## config.mk

```make
export PLATFORM = asap7
export DESIGN_NAME = vga_pixel_fetch
export DESIGN_NICKNAME = d
export VERILOG_FILES = /design/src/rtl/vga_pkg.sv /design/src/rtl/sync_fifo.sv /design/src/rtl/vga_pixel_fetch.sv
export SDC_FILE = /design/constraint.sdc
export NUM_CORES = 1
export LEC_CHECK = 0
export ABC_AREA = 1
export BUFFER_PORTS_ARGS = -buffer_cell BUFx2_ASAP7_75t_R
export CORE_MARGIN = 0.5
export CORE_UTILIZATION = 60
export CORNER = BC
export DETAILED_ROUTE_END_ITERATION = 7
export PLACE_DENSITY = 0.85
export REMOVE_ABC_BUFFERS = 1
export SETUP_SLACK_MARGIN = 30.0
export SKIP_CTS_REPAIR_TIMING = 1
export SYNTH_ARGS = -nofsm -noshare
export SYNTH_HDL_FRONTEND = slang
export SYNTH_SLANG_ARGS = --single-unit
```

## constraint.sdc

```tcl
# times in ps, capacitances in fF
create_clock -name i_pixel_clock -period 734 [get_ports i_pixel_clock]
set_clock_uncertainty 5 [all_clocks]
set_input_delay 220.2 -clock i_pixel_clock [delete_from_list [all_inputs] [get_ports i_pixel_clock]]
set_output_delay 220.2 -clock i_pixel_clock [all_outputs]
set_load 2 [all_outputs]
```

## src/rtl/vga_pkg.sv

```systemverilog
// vga_pkg: shared types and defaults for the pixel-fetch stage.
//   fetch_state_e      : stream alignment state (RESYNC / ARMED / ACTIVE)
//   rgb444_t           : 12-bit {R[11:8],G[7:4],B[3:0]} pixel
//   pix_word_t         : FIFO entry, pixel plus start-of-frame marker
//   DEF_UNDERRUN_COLOR : colour shown when no aligned stream is available
//   DEF_H_ACTIVE/DEF_V_ACTIVE : default active raster size
package vga_pkg;

   typedef enum logic [1:0] {
      RESYNC = 2'd0,
      ARMED  = 2'd1,
      ACTIVE = 2'd2
   } fetch_state_e;

   typedef logic [11:0] rgb444_t;

   typedef struct packed {
      logic    sof;
      rgb444_t rgb;
   } pix_word_t;

   localparam rgb444_t DEF_UNDERRUN_COLOR = 12'hF0F;
   localparam int      DEF_H_ACTIVE       = 640;
   localparam int      DEF_V_ACTIVE       = 480;

endpackage

```

## src/rtl/sync_fifo.sv

```systemverilog
// sync_fifo: single-clock FIFO, no write-to-read bypass (a word written in
// cycle N is at the head in cycle N+1).
//   clk, rst_n : clock, async active-low reset (empties the FIFO)
//   wr_en/wr_data : push (ignored when full)
//   rd_en         : pop (ignored when empty); rd_data is the current head
//   count, empty, full : occupancy 0..DEPTH and its end flags
module sync_fifo #(
   parameter int WIDTH = 13,
   parameter int DEPTH = 16
) (
   input  logic                     clk,
   input  logic                     rst_n,
   input  logic                     wr_en,
   input  logic [WIDTH-1:0]         wr_data,
   input  logic                     rd_en,
   output logic [WIDTH-1:0]         rd_data,
   output logic [$clog2(DEPTH):0]   count,
   output logic                     empty,
   output logic                     full
);
   localparam int AW = $clog2(DEPTH);

   logic [WIDTH-1:0] mem [DEPTH];
   logic [AW-1:0]    wr_ptr, rd_ptr;
   logic             do_wr, do_rd;

   assign empty   = (count == '0);
   assign full    = (count == (AW+1)'(DEPTH));
   assign do_wr   = wr_en && !full;
   assign do_rd   = rd_en && !empty;
   assign rd_data = mem[rd_ptr];

   // Storage is not reset; validity is tracked by count alone.
   always_ff @(posedge clk) begin
      if (do_wr) mem[wr_ptr] <= wr_data;
   end

   // DEPTH is a power of two, so the pointers wrap naturally.
   always_ff @(posedge clk or negedge rst_n) begin
      if (!rst_n) begin
         wr_ptr <= '0;
         rd_ptr <= '0;
         count  <= '0;
      end else begin
         if (do_wr) wr_ptr <= wr_ptr + 1'b1;
         if (do_rd) rd_ptr <= rd_ptr + 1'b1;
         case ({do_wr, do_rd})
            2'b10:   count <= count + 1'b1;
            2'b01:   count <= count - 1'b1;
            default: count <= count;
         endcase
      end
   end

endmodule

```

## src/rtl/vga_pixel_fetch.sv

```systemverilog
// vga_pixel_fetch: buffers a valid/ready RGB444 stream and pops one pixel per
// active-video cycle, aligned to the sync generator, with one cycle of latency
// on colour, syncs and video_on. Detects underrun and SOF misalignment and
// realigns at the next frame start.
//   i_pixel_clock, i_reset_n       : clock, async active-low reset
//   i_hpos, i_vpos, i_video_on,
//   i_hsync, i_vsync               : raster position and syncs
//   i_pix_data, i_pix_sof,
//   i_pix_valid, o_pix_ready       : pixel stream from the frame DMA
//   i_clear_status                 : clears the sticky flags
//   o_red/o_green/o_blue, o_hsync,
//   o_vsync, o_video_on            : registered video out
//   o_underrun, o_sof_error        : sticky error flags
// Optional: VGA_PIXEL_FETCH_TEST_PATTERN_EN adds i_test_mode, which replaces
// active-video colour with a red/green/blue three-band pattern.
module vga_pixel_fetch
   import vga_pkg::*;
#(
   parameter int      FIFO_DEPTH     = 16,
   parameter int      H_ACTIVE       = DEF_H_ACTIVE,
   parameter int      V_ACTIVE       = DEF_V_ACTIVE,
   parameter rgb444_t UNDERRUN_COLOR = DEF_UNDERRUN_COLOR
) (
   input  logic        i_pixel_clock,
   input  logic        i_reset_n,
   input  logic [9:0]  i_hpos,
   input  logic [9:0]  i_vpos,
   input  logic        i_video_on,
   input  logic        i_hsync,
   input  logic        i_vsync,
   input  logic [11:0] i_pix_data,
   input  logic        i_pix_sof,
   input  logic        i_pix_valid,
   output logic        o_pix_ready,
   input  logic        i_clear_status,
`ifdef VGA_PIXEL_FETCH_TEST_PATTERN_EN
   input  logic        i_test_mode,
`endif
   output logic [3:0]  o_red,
   output logic [3:0]  o_green,
   output logic [3:0]  o_blue,
   output logic        o_hsync,
   output logic        o_vsync,
   output logic        o_video_on,
   output logic        o_underrun,
   output logic        o_sof_error
);
   localparam int CW = $clog2(FIFO_DEPTH) + 1;

   if (FIFO_DEPTH < 4 || FIFO_DEPTH > 256 || (FIFO_DEPTH & (FIFO_DEPTH - 1)) != 0) begin : g_bad_depth
      $error("FIFO_DEPTH must be a power of two in 4..256");
   end
   if (H_ACTIVE < 3 || H_ACTIVE > 1024 || V_ACTIVE < 1 || V_ACTIVE > 1024) begin : g_bad_raster
      $error("active raster does not fit the 10-bit position inputs");
   end

   fetch_state_e      state, state_d;
   pix_word_t         head;
   logic [CW-1:0]     count, occ_next;
   logic              empty, full;
   logic              wr_acc, pop;
   logic              frame_start, set_ur, set_se;
   rgb444_t           color_d, color_q;

   assign wr_acc      = i_pix_valid && o_pix_ready && !full;
   assign frame_start = i_video_on && (i_hpos == '0) && (i_vpos == '0);

   sync_fifo #(
      .WIDTH ($bits(pix_word_t)),
      .DEPTH (FIFO_DEPTH)
   ) u_fifo (
      .clk     (i_pixel_clock),
      .rst_n   (i_reset_n),
      .wr_en   (wr_acc),
      .wr_data ({i_pix_sof, i_pix_data}),
      .rd_en   (pop),
      .rd_data (head),
      .count   (count),
      .empty   (empty),
      .full    (full)
   );

   always_comb begin
      state_d = state;
      pop     = 1'b0;
      set_ur  = 1'b0;
      set_se  = 1'b0;
      color_d = i_video_on ? UNDERRUN_COLOR : rgb444_t'(0);
      unique case (state)
         // Drain until an SOF reaches the head.
         RESYNC: if (!empty) begin
            if (head.sof) state_d = ARMED;
            else          pop     = 1'b1;
         end
         // Hold the SOF pixel until the raster reaches (0,0).
         ARMED: if (frame_start && !empty) begin
            pop     = 1'b1;
            color_d = head.rgb;
            state_d = ACTIVE;
         end
         ACTIVE: if (i_video_on) begin
            if (empty) begin
               set_ur  = 1'b1;
               state_d = RESYNC;
            end else if (frame_start && !head.sof) begin
               set_se  = 1'b1;
               state_d = RESYNC;
            end else if (!frame_start && head.sof) begin
               // Early SOF is kept so it can open the next frame.
               set_se  = 1'b1;
               state_d = ARMED;
            end else begin
               pop     = 1'b1;
               color_d = head.rgb;
            end
         end
         default: state_d = RESYNC;
      endcase
`ifdef VGA_PIXEL_FETCH_TEST_PATTERN_EN
      if (i_test_mode && i_video_on) begin
         if (int'(i_hpos) < H_ACTIVE / 3 + 1)            color_d = 12'hF00;
         else if (int'(i_hpos) < 2 * (H_ACTIVE / 3 + 1)) color_d = 12'h0F0;
         else                                            color_d = 12'h00F;
      end
`endif
   end

   // Ready looks at occupancy after this cycle, so a word accepted while
   // ready is high always has room even with no pop.
   assign occ_next = count + CW'(wr_acc) - CW'(pop);

   always_ff @(posedge i_pixel_clock or negedge i_reset_n) begin
      if (!i_reset_n) begin
         state       <= RESYNC;
         color_q     <= '0;
         o_hsync     <= 1'b0;
         o_vsync     <= 1'b0;
         o_video_on  <= 1'b0;
         o_pix_ready <= 1'b0;
         o_underrun  <= 1'b0;
         o_sof_error <= 1'b0;
      end else begin
         state       <= state_d;
         color_q     <= color_d;
         o_hsync     <= i_hsync;
         o_vsync     <= i_vsync;
         o_video_on  <= i_video_on;
         o_pix_ready <= (occ_next <= CW'(FIFO_DEPTH - 2));
         o_underrun  <= set_ur || (o_underrun  && !i_clear_status);
         o_sof_error <= set_se || (o_sof_error && !i_clear_status);
      end
   end

   assign o_red   = color_q[11:8];
   assign o_green = color_q[7:4];
   assign o_blue  = color_q[3:0];

endmodule

```

==> impl_metrics.ini, run 1 <==
[run_status]
status = completed

[placement]
place_area_um2 = 170
portBuffers = 57
dp_hpwl_um = 1830
gp_congestion = 0.566

[grt]
grt_pass1_vias = 9805
use_m4 = 0.0242
m3_usage = 0.246
grt_max_degree = 59
grt_pass1_wl_um = 4990
top_usage_layer = M2
grt_util_all_layers = 0.121
grt_overflow_total = 0
grtUsagem2 = 0.302

[setup_path]
crit_top_cell = OAI21x1
path_cells = INVx6, NOR2x2, NAND2x1, NAND2x1, OAI21x1, NOR2x2, NOR3x1, OAI21x1, OAI21x1, OAI21x1, FAx1, INVx1, OR4x1, AO21x1, XOR2x1
cp_max_fo = 58
start_kind = flip-flop
crit_slowest_cell = DFFASRHQNx1
critical_path_required_ps = 796
crit_type = flip-flop to flip-flop
cp-end-kind = flip-flop
reg2reg_setup_slack_ps = 239
slowest_delay_ps = 95
crit_arrival_ps = 557

[synthesis]
synthCells = 1263
async_reset_ff_frac = 0.137
synth_top_area_frac = 0.363
yosysWarnings = 1
seq_area_frac_synth = 0.438
avgSynthCellArea_um2 = 0.132
yosys.area.top_type = DFFHQNx1
synth_ff_type = DFFHQNx1
synth_seq_cells = 241
yosys-top-cells-area = DFFHQNx1 36%, OA21x2 15%, NAND2x1 12%
synthesis.area_um2 = 167
synthDistinctLibCells = 40

[worst_hold_path]
hp-class = flip-flop to flip-flop

[cells_and_area]
seq_area_um2 = 73.2
final_nets = 1340
drive_above_1_share = 0.296
stdcell_area_um2 = 176
area_delta_synth_final_pct = 5.31
fillers = 1397
multiInputGateArea_um2 = 82.4
antenna_cells = 0

[clocking]
cts_buffers = 27
cts_tree = done
clock-sinks = 241
cts.htree.levels = 1
cts_root_buf = BUFx4
clk_latency_ps = 75
cts_max_path_buffers = 3
clkTransAtPathRegs_ps = 13

[routing]
ant_nets = 0
viasPerCell = 7.72
drt_iter0_markers = 218
drc = 0
first_pass_iters = 4
vias = 11100
post_drt_wl_per_cell_um = 2.22
drt-total-wl_um = 3200

[timing]
setup_tns_ps = 0
setup-violations-final = 0
final.period_utilization = 0.675
slew_viol_final = 0
hold_violations = 0
slew_headroom = 0.296
tightest_slew_ps = 225
rsz0062_at_grt = false
fmax_ghz = 2.02
layout_min_cycle_time_ps = 495

[floorplan]
die_h_um = 17.7
fp.dieW_um = 17.7
dieArea_um2 = 313
initial_utilization = 0.610
core_area_um2 = 274
rows = 61
io_pins = 58

[pwr]
total_power_mw = 0.998
power.leakage_nw = 123
ir_drop_uv = 3360
p_per_area_nw_per_um2 = 5670

[flow_run]
drv_cap = 0
-- stage by stage --
| stage | util | hold WS, ps | std cells | worst slack [ps] |
|---|---|---|---|---|
| floorplan | - | 33.9 | 1210 | 205 |
| global placement | 0.619 | 36.5 | 1392 | 221 |
| detailed placement | 0.619 | 36.6 | 1392 | 212 |
| CTS | 0.642 | 36.8 | 1438 | 251 |
| finish | 0.642 | 36.6 | 1438 | 239 |
| global route | 0.642 | 38.8 | 1438 | 226 |
-- synthesized netlist by cell type (2+ instances only) --
library cell / instances
BUFx6f: 2
INVx1: 99
XOR2x1: 2
OA221x2: 3
XOR2x2: 9
AND2x2: 7
NAND2x1: 222
OR2x2: 4
NOR2x1: 77
AOI21x1: 30
NOR2x2: 6
BUFx2: 76
NOR3x1: 3
AND3x1: 10
BUFx3: 4
OR5x1: 3
DFFHQNx1: 208
DFFASRHQNx1: 33
AO221x1: 12
AO32x1: 9
INVx3: 2
AOI221x1: 5
NAND3x1: 2
OR4x1: 2
OA21x2: 242
AO21x1: 146
BUFx12f: 2
OA211x2: 4
OAI21x1: 27
XNOR2x2: 2
-- where the power goes --
part           leakage [nW]  internal, mW  total (mW)  switching [mW]
sequential             30.8         0.497       0.513          0.0164
clock                  5.18         0.205       0.378           0.173
combinational          86.7        0.0534       0.108          0.0542
total                   123         0.755       0.998           0.243
-- critical path, delay by kind of cell, from the launching register on --
kind / cells / cell delay (ps)
simple gates: 6 / 137
fa+ha+maj: 1 / 38
compound gates: 5 / 97
flops: 1 / 95
buf+inv: 2 / 81
xor+xnor: 1 / 18
-- routing by layer --
layer / up-vias / routed length, um
M4: 67 / 376
M5: 0 / 65
M3: 717 / 1540
M1: 4223 / -
M2: 6096 / 1220
M6: 0 / 0
M7: - / 0
-- cell usage in the layout (no fill, tap or decap), drive strengths merged, types with 7 or more instances in the layout --
cell type,instances
OAI21,27
NOR2,83
AND2,7
DFFHQN,208
DFFASRHQN,33
XOR2,11
AOI21,30
BUF,104
INV,105
NAND2,223
AO21,146
AND3,11
AO221,12
AO32,9
TIEHI,33
OA21,242
-- state kept, by name, summed over array words and instances (netlist names) --
register       count
o_hsync            1
u_fifo.rd_ptr      4
o_underrun         1
o_video_on         1
o_sof_error        1
o_pix_ready        1
u_fifo.wr_ptr      4
u_fifo.mem       208
u_fifo.count       5
state              2
o_vsync            1
color_q           12
-- worst paths after layout --
| kind | startpoint | to | cells past startpoint |
|---|---|---|---|
| min reg2reg | state[1] | state[1] | 1 |
| min in group asynchronous | i_reset_n | o_hsync | 1 |
| max in group asynchronous | i_reset_n | color_q[4] | 1 |
| max | u_fifo.rd_ptr[0] | u_fifo.count[4] | 15 |
| max reg2reg | u_fifo.rd_ptr[0] | u_fifo.count[4] | 15 |
| min | state[1] | state[1] | 1 |
-- kinds of logic (layout without fill, tap and decap cells) --
kind of cell    after synthesis  after routing  share of synthesized area
compound gates              480            480                      0.296
simple gates                339            339                      0.184
flops                       241            241                      0.438
buf+inv                     188            209                     0.0687
xor+xnor                     13             13                     0.0127
fa+ha+maj                     1              1                    0.00122
other cells                   1             33                   0.000262
-- layout make-up --
type,instances,share of cell area
multi-input combinational,833,0.468
sequential,241,0.416
clock buffer,44,0.0348
inverter,103,0.0264
timing repair buffer,60,0.0251
tap,122,0.0202
tie,33,0.00820
clock inverter,2,0.00108
No activity file was read; power rests on OpenSTA's default activity.
==> run 2, diff against run 1 <==
--- a/config.mk
+++ b/config.mk
@@ -8,10 +8,10 @@
 export ABC_AREA = 1
 export BUFFER_PORTS_ARGS = -buffer_cell BUFx2_ASAP7_75t_R
 export CORE_MARGIN = 0.5
-export CORE_UTILIZATION = 60
+export CORE_UTILIZATION = 56
 export CORNER = BC
 export DETAILED_ROUTE_END_ITERATION = 7
-export PLACE_DENSITY = 0.85
+export PLACE_DENSITY = 0.84
 export REMOVE_ABC_BUFFERS = 1
 export SETUP_SLACK_MARGIN = 30.0
 export SKIP_CTS_REPAIR_TIMING = 1
==> constraint.sdc (replaced) <==
# times in ps, capacitances in fF
create_clock -name i_pixel_clock -period 400 [get_ports i_pixel_clock]
set_clock_uncertainty 5 [all_clocks]
set_input_delay 120 -clock i_pixel_clock [delete_from_list [all_inputs] [get_ports i_pixel_clock]]
set_output_delay 120 -clock i_pixel_clock [all_outputs]
set_load 2 [all_outputs]
==> run 2 against run 1 <==
  * Clock power increased by 98%
  * Largest cell class unchanged
  * Sequential share of layout area decreased by 0.99 points
  * Final cell count increased by 2.8%
  * Sequential cell count unchanged
  * Maximum frequency increased by 40%
  * Setup slack got worse by 190 ps
  * Non-clock buffer count increased by 34
  * Core utilization decreased by 2.7 points
  * First-iteration DRC count increased by 22%
==> impl_metrics.ini, run 2 (synthesis results as in run 1) <==
[setup_path]
reg2reg_setup_slack_ps = 47
rr_endpoint = u_fifo.count[4]
crit_slowest_cell = DFFASRHQNx1
r2r_start = u_fifo.rd_ptr[2]
endpoint = u_fifo.count[4]
start_kind = flip-flop
cp_max_fo = 9
crit_start = u_fifo.rd_ptr[2]
ff2ff_path_depth = 13
path_cells = INVx1, AOI21x1, NAND2x1, NOR2x1, NOR2x2, NOR2x2, AND3x4, OAI21x1, FAx1, INVx1, OR4x1, AO21x1, XOR2x1
cp-end-kind = flip-flop
slowest_delay_ps = 73
crit_arrival_ps = 417
crit_type = flip-flop to flip-flop
critical_path_required_ps = 463

[pwr]
power.share.clock = 0.396
seqPwrFrac = 0.499
switchingPower_mw = 0.456
power.leakage_nw = 129
ir_drop_uv = 3720
swShare = 0.242
pwr-share-comb = 0.105
total_power_mw = 1.89
p_per_area_nw_per_um2 = 10500
intPower_mw = 1.43

[routing]
drc = 0
vias = 11200
first_pass_iters = 4
post_drt_wl_per_cell_um = 2.21
ant_nets = 0
viasPerCell = 7.60
drt-total-wl_um = 3260
drt_iter0_markers = 266

[cells_and_area]
final_cell_mix = 242 x OA21x2, 222 x NAND2x1, 208 x DFFHQNx1, 146 x AO21x1, 99 x INVx1
area_delta_synth_final_pct = 7.86
antenna_cells = 0
drive_above_1_share = 0.315
final_nets = 1375
finalNonFillerCells = 1478
largest-register = u_fifo.mem
largest_reg_flops = 208
final_common_cell = OA21x2
reg_top3 = u_fifo.mem (208), color_q (12), u_fifo.count (5)
fillers = 1407

[timing]
slew_viol_final = 0
hold_violations = 0
setup-violations-final = 0
tightest_slew_ps = 119
fmax_ghz = 2.83
rsz0062_at_grt = false
layout_min_cycle_time_ps = 353
final.period_utilization = 0.883
slew_headroom = 0.627

[placement]
place_inst = 1427
gp_congestion = 0.574
dp_hpwl_um = 1970
portBuffers = 57

[clocking]
cts.htree.levels = 1
cts_max_path_buffers = 3
cts_buffers = 28
clkTransAtPathRegs_ps = 13
cts_tree = done
clk_latency_ps = 76
cts_root_buf = BUFx4
clock-sinks = 241

[grt]
grtUsagem2 = 0.288
grt_overflow_total = 0
grt_max_degree = 38
grt_pass1_wl_um = 5190
grt_util_all_layers = 0.118
grt_pass1_vias = 10300
top_usage_layer = M2
use_m4 = 0.0227
m3_usage = 0.245

[floorplan]
dieArea_um2 = 334
rows = 63
core_area_um2 = 293
initial_utilization = 0.570
die_h_um = 18.3
io_pins = 58
fp.dieW_um = 18.3

[run_status]
status = completed

[worst_hold_path]
hp-class = flip-flop to flip-flop

[flow_run]
drv_cap = 0
==> run 2: cell types whose count changed in the layout (fill, tap and decap cells not counted), sizes merged <==
cell and delta:
INV -1, BUF +36, CKINVDC +1
==> run 2: how the worst min path moves through the flow <==
stage,slack [ps],startpoint,cells after the start,end
after floorplan,34,state[1],1,state[1]
after global placement,38,state[1],1,state[1]
after detailed placement,38,state[1],1,state[1]
after CTS,36,i_hsync,1,o_hsync
after global routing,34,i_vsync,1,o_vsync
final,38,state[1],1,state[1]
==> run 2: worst max-delay path, delay by kind of cell (launching register included) <==
family / cells / cell delay (ps)
AND/OR/NAND/NOR: 6 / 104
adder cells (fa/ha/maj): 1 / 31
flip-flops: 1 / 73
XOR/XNOR: 1 / 18
buffers and inverters: 2 / 63
AO/OA/AOI/OAI: 3 / 50
==> run 2: metal layers <==
| metal | up-vias | wire length [um] |
|---|---|---|
| M7 | - | 0 |
| M6 | 2 | 2 |
| M5 | 4 | 62 |
| M4 | 60 | 396 |
| M3 | 691 | 1590 |
| M2 | 6174 | 1210 |
| M1 | 4295 | - |
==> run 2: stage by stage <==
step           worst slack (ps)  area [um2]  hold slack [ps]  utilization  TNS (ps)
3_5_place_dp               14.7         173             38.1        0.589         0
2_1_floorplan              -129         162             33.9            -     -1682
5_1_grt                    36.5         180             34.2        0.615         0
3_3_place_gp               19.8         173             37.8        0.589         0
6_report                   46.8         180             37.6        0.615         0
4_1_cts                    35.0         180             36.1        0.614         0
==> run 2: layout make-up <==
type | count | area, um2 | area share
timing repair buffer | 94 | 7.71 | 0.0428
tap | 126 | 3.67 | 0.0204
multi-input combinational | 833 | 82.4 | 0.457
clock buffer | 46 | 6.75 | 0.0375
sequential | 241 | 73.2 | 0.406
inverter | 103 | 4.65 | 0.0258
clock inverter | 2 | 0.423 | 0.00235
tie | 33 | 1.44 | 0.00801
==> run 2: power by group through the flow <==
stage	Combinational, mW	Sequential, mW	Clock, mW
after floorplan	0.163	0.966	0
after global placement	0.194	0.969	0
after detailed placement	0.197	0.970	0
after CTS	0.198	0.941	0.750
after global routing	0.206	0.942	0.778
final	0.198	0.941	0.748
==> run 3, diff against run 2 <==
--- a/config.mk
+++ b/config.mk
@@ -6,12 +6,12 @@
 export NUM_CORES = 1
 export LEC_CHECK = 0
 export ABC_AREA = 1
-export BUFFER_PORTS_ARGS = -buffer_cell BUFx2_ASAP7_75t_R
 export CORE_MARGIN = 0.5
-export CORE_UTILIZATION = 56
+export CORE_UTILIZATION = 57
 export CORNER = BC
 export DETAILED_ROUTE_END_ITERATION = 7
-export PLACE_DENSITY = 0.84
+export DONT_BUFFER_PORTS = 1
+export PLACE_DENSITY = 0.83
 export REMOVE_ABC_BUFFERS = 1
 export SETUP_SLACK_MARGIN = 30.0
 export SKIP_CTS_REPAIR_TIMING = 1
==> run 3 against run 2 <==
  * Core utilization down 0.84 points
  * Non-clock buffer count is 56 lower
  * Sequential share of layout area grew 0.95 points
  * Register-to-register slack improved by 5 ps
  * Design area is 2.3% lower
  * Routed wire length fell by 0.49%
  * Largest power group unchanged
==> impl_metrics.ini, run 3 (synthesis results as in run 1) <==
[timing]
setup_tns_ps = 0
hold_violations = 0
setup-violations-final = 0
tightest_slew_ps = 109
layout_min_cycle_time_ps = 349
rsz0062_at_grt = false
slew_viol_final = 0
final.period_utilization = 0.871
finalWorstSetupSlack_ps = 51.4
fmax_ghz = 2.87
slew_headroom = 0.660

[clocking]
clk_latency_ps = 75
cts_tree = done
cts_root_buf = BUFx4
cts.htree.levels = 1
clock-sinks = 241
cts_buffers = 27
clkTransAtPathRegs_ps = 13
cts_max_path_buffers = 3

[pwr]
swShare = 0.232
pwr-share-comb = 0.097
power.leakage_nw = 127
intPower_mw = 1.43
power.share.clock = 0.402
p_per_area_nw_per_um2 = 10600
switchingPower_mw = 0.434
ir_drop_uv = 4090
seqPwrFrac = 0.501

[setup_path]
critical_path_required_ps = 455
start_kind = flip-flop
cp-end-kind = flip-flop
crit_arrival_ps = 404
cp_max_fo = 22
crit_type = flip-flop to flip-flop

[routing]
vias = 10900
first_pass_iters = 3
drt-total-wl_um = 3250
post_drt_wl_per_cell_um = 2.28
drc = 0
drt_iter0_markers = 200
viasPerCell = 7.67
ant_nets = 0

[placement]
place_inst = 1374
gp_congestion = 0.560
portBuffers = 0
place_area_um2 = 169
dp_hpwl_um = 1990
place_ws_ps = 27.7

[cells_and_area]
drive_above_1_share = 0.285
fillers = 1417
final_cell_mix = 242 x OA21x2, 222 x NAND2x1, 208 x DFFHQNx1, 146 x AO21x1, 99 x INVx1
reg_top3 = u_fifo.mem (208), color_q (12), u_fifo.count (5)
final_nets = 1318
area_delta_synth_final_pct = 5.38
antenna_cells = 0
largest-register = u_fifo.mem
stdcell_area_um2 = 176
largest_reg_flops = 208
finalNonFillerCells = 1422
final_common_cell = OA21x2

[grt]
grt_max_degree = 34
grt_pass1_vias = 10100
grt_pass1_wl_um = 5140
grt_overflow_total = 0
grt_util_all_layers = 0.122

[worst_hold_path]
hp-class = primary input to async pin

[floorplan]
initial_utilization = 0.576
die_h_um = 18.1
fp.dieW_um = 18.1
core_area_um2 = 290
rows = 63
io_pins = 58
dieArea_um2 = 328

[flow_run]
drv_cap = 0

[run_status]
status = completed
==> run 3: changes by cell type in the layout (fill, tap and decap cells not counted), sizes merged <==
cell     before  now
CKINVDC       1    0
BUF         140   85
==> run 3: through the flow <==
step | utilization | power (mW) | hold WS [ps]
floorplan | - | 1.13 | 33.9
finish | 0.607 | 1.87 | 20.7
detailed placement | 0.582 | 1.15 | 37.2
CTS | 0.607 | 1.87 | 20.8
global placement | 0.582 | 1.14 | 37.6
global route | 0.607 | 1.91 | 14.7
==> run 3: final cells by class <==
type	count	area [um2]	area share
Multi-Input combinational cell	833	82.4	0.468
Sequential cell	241	73.2	0.416
Clock buffer	47	6.94	0.0394
Inverter	103	4.65	0.0264
Timing Repair Buffer	38	3.73	0.0212
Tap cell	126	3.67	0.0209
Tie cell	33	1.44	0.00820
Clock inverter	1	0.0729	0.000414
==> run 3: power by group through the flow <==
stage	combinational (mW)	sequential (mW)	clock [mW]
6_report	0.182	0.935	0.751
5_1_grt	0.190	0.936	0.782
4_1_cts	0.182	0.935	0.754
3_5_place_dp	0.181	0.964	0
3_3_place_gp	0.179	0.964	0
2_1_floorplan	0.163	0.966	0
==> run 3: layer usage <==
metal  track usage  vias to the layer above  wire, um  part of all wire
M1               -                     4181         -                 -
M2           0.293                     5995      1210              0.37
M3           0.257                      669      1590              0.49
M4          0.0245                       58       382              0.12
M5          0.0174                        0        56             0.017
M6               0                        0         0                 0
M7               0                        -         0                 0
==> run 3: final timing paths <==
check | start | endpoint | slack, ps | depth (start not counted)
max | u_fifo.rd_ptr[1] | u_fifo.count[3] | 51 | 13
min | i_reset_n | u_fifo.count[1] | 21 | 0
max reg2reg | u_fifo.rd_ptr[1] | u_fifo.count[3] | 51 | 13
min reg2reg | state[1] | state[1] | 37 | 1
max in group asynchronous | i_reset_n | color_q[7] | 349 | 0
min in group i_pixel_clock | i_hsync | o_hsync | 27 | 0
==> run 3: critical path, stage by stage (launching register included) <==
cell	delay, ps
DFFASRHQNx1	77
INVx3	42
AOI21x1	20
OAI21x1	9
AOI21x1	23
NOR2x2	17
AND3x4	24
OAI21x1	15
FAx1	25
INVx1	18
NOR2x1	16
NOR2x1	9
AO21x1	16
XOR2x1	15
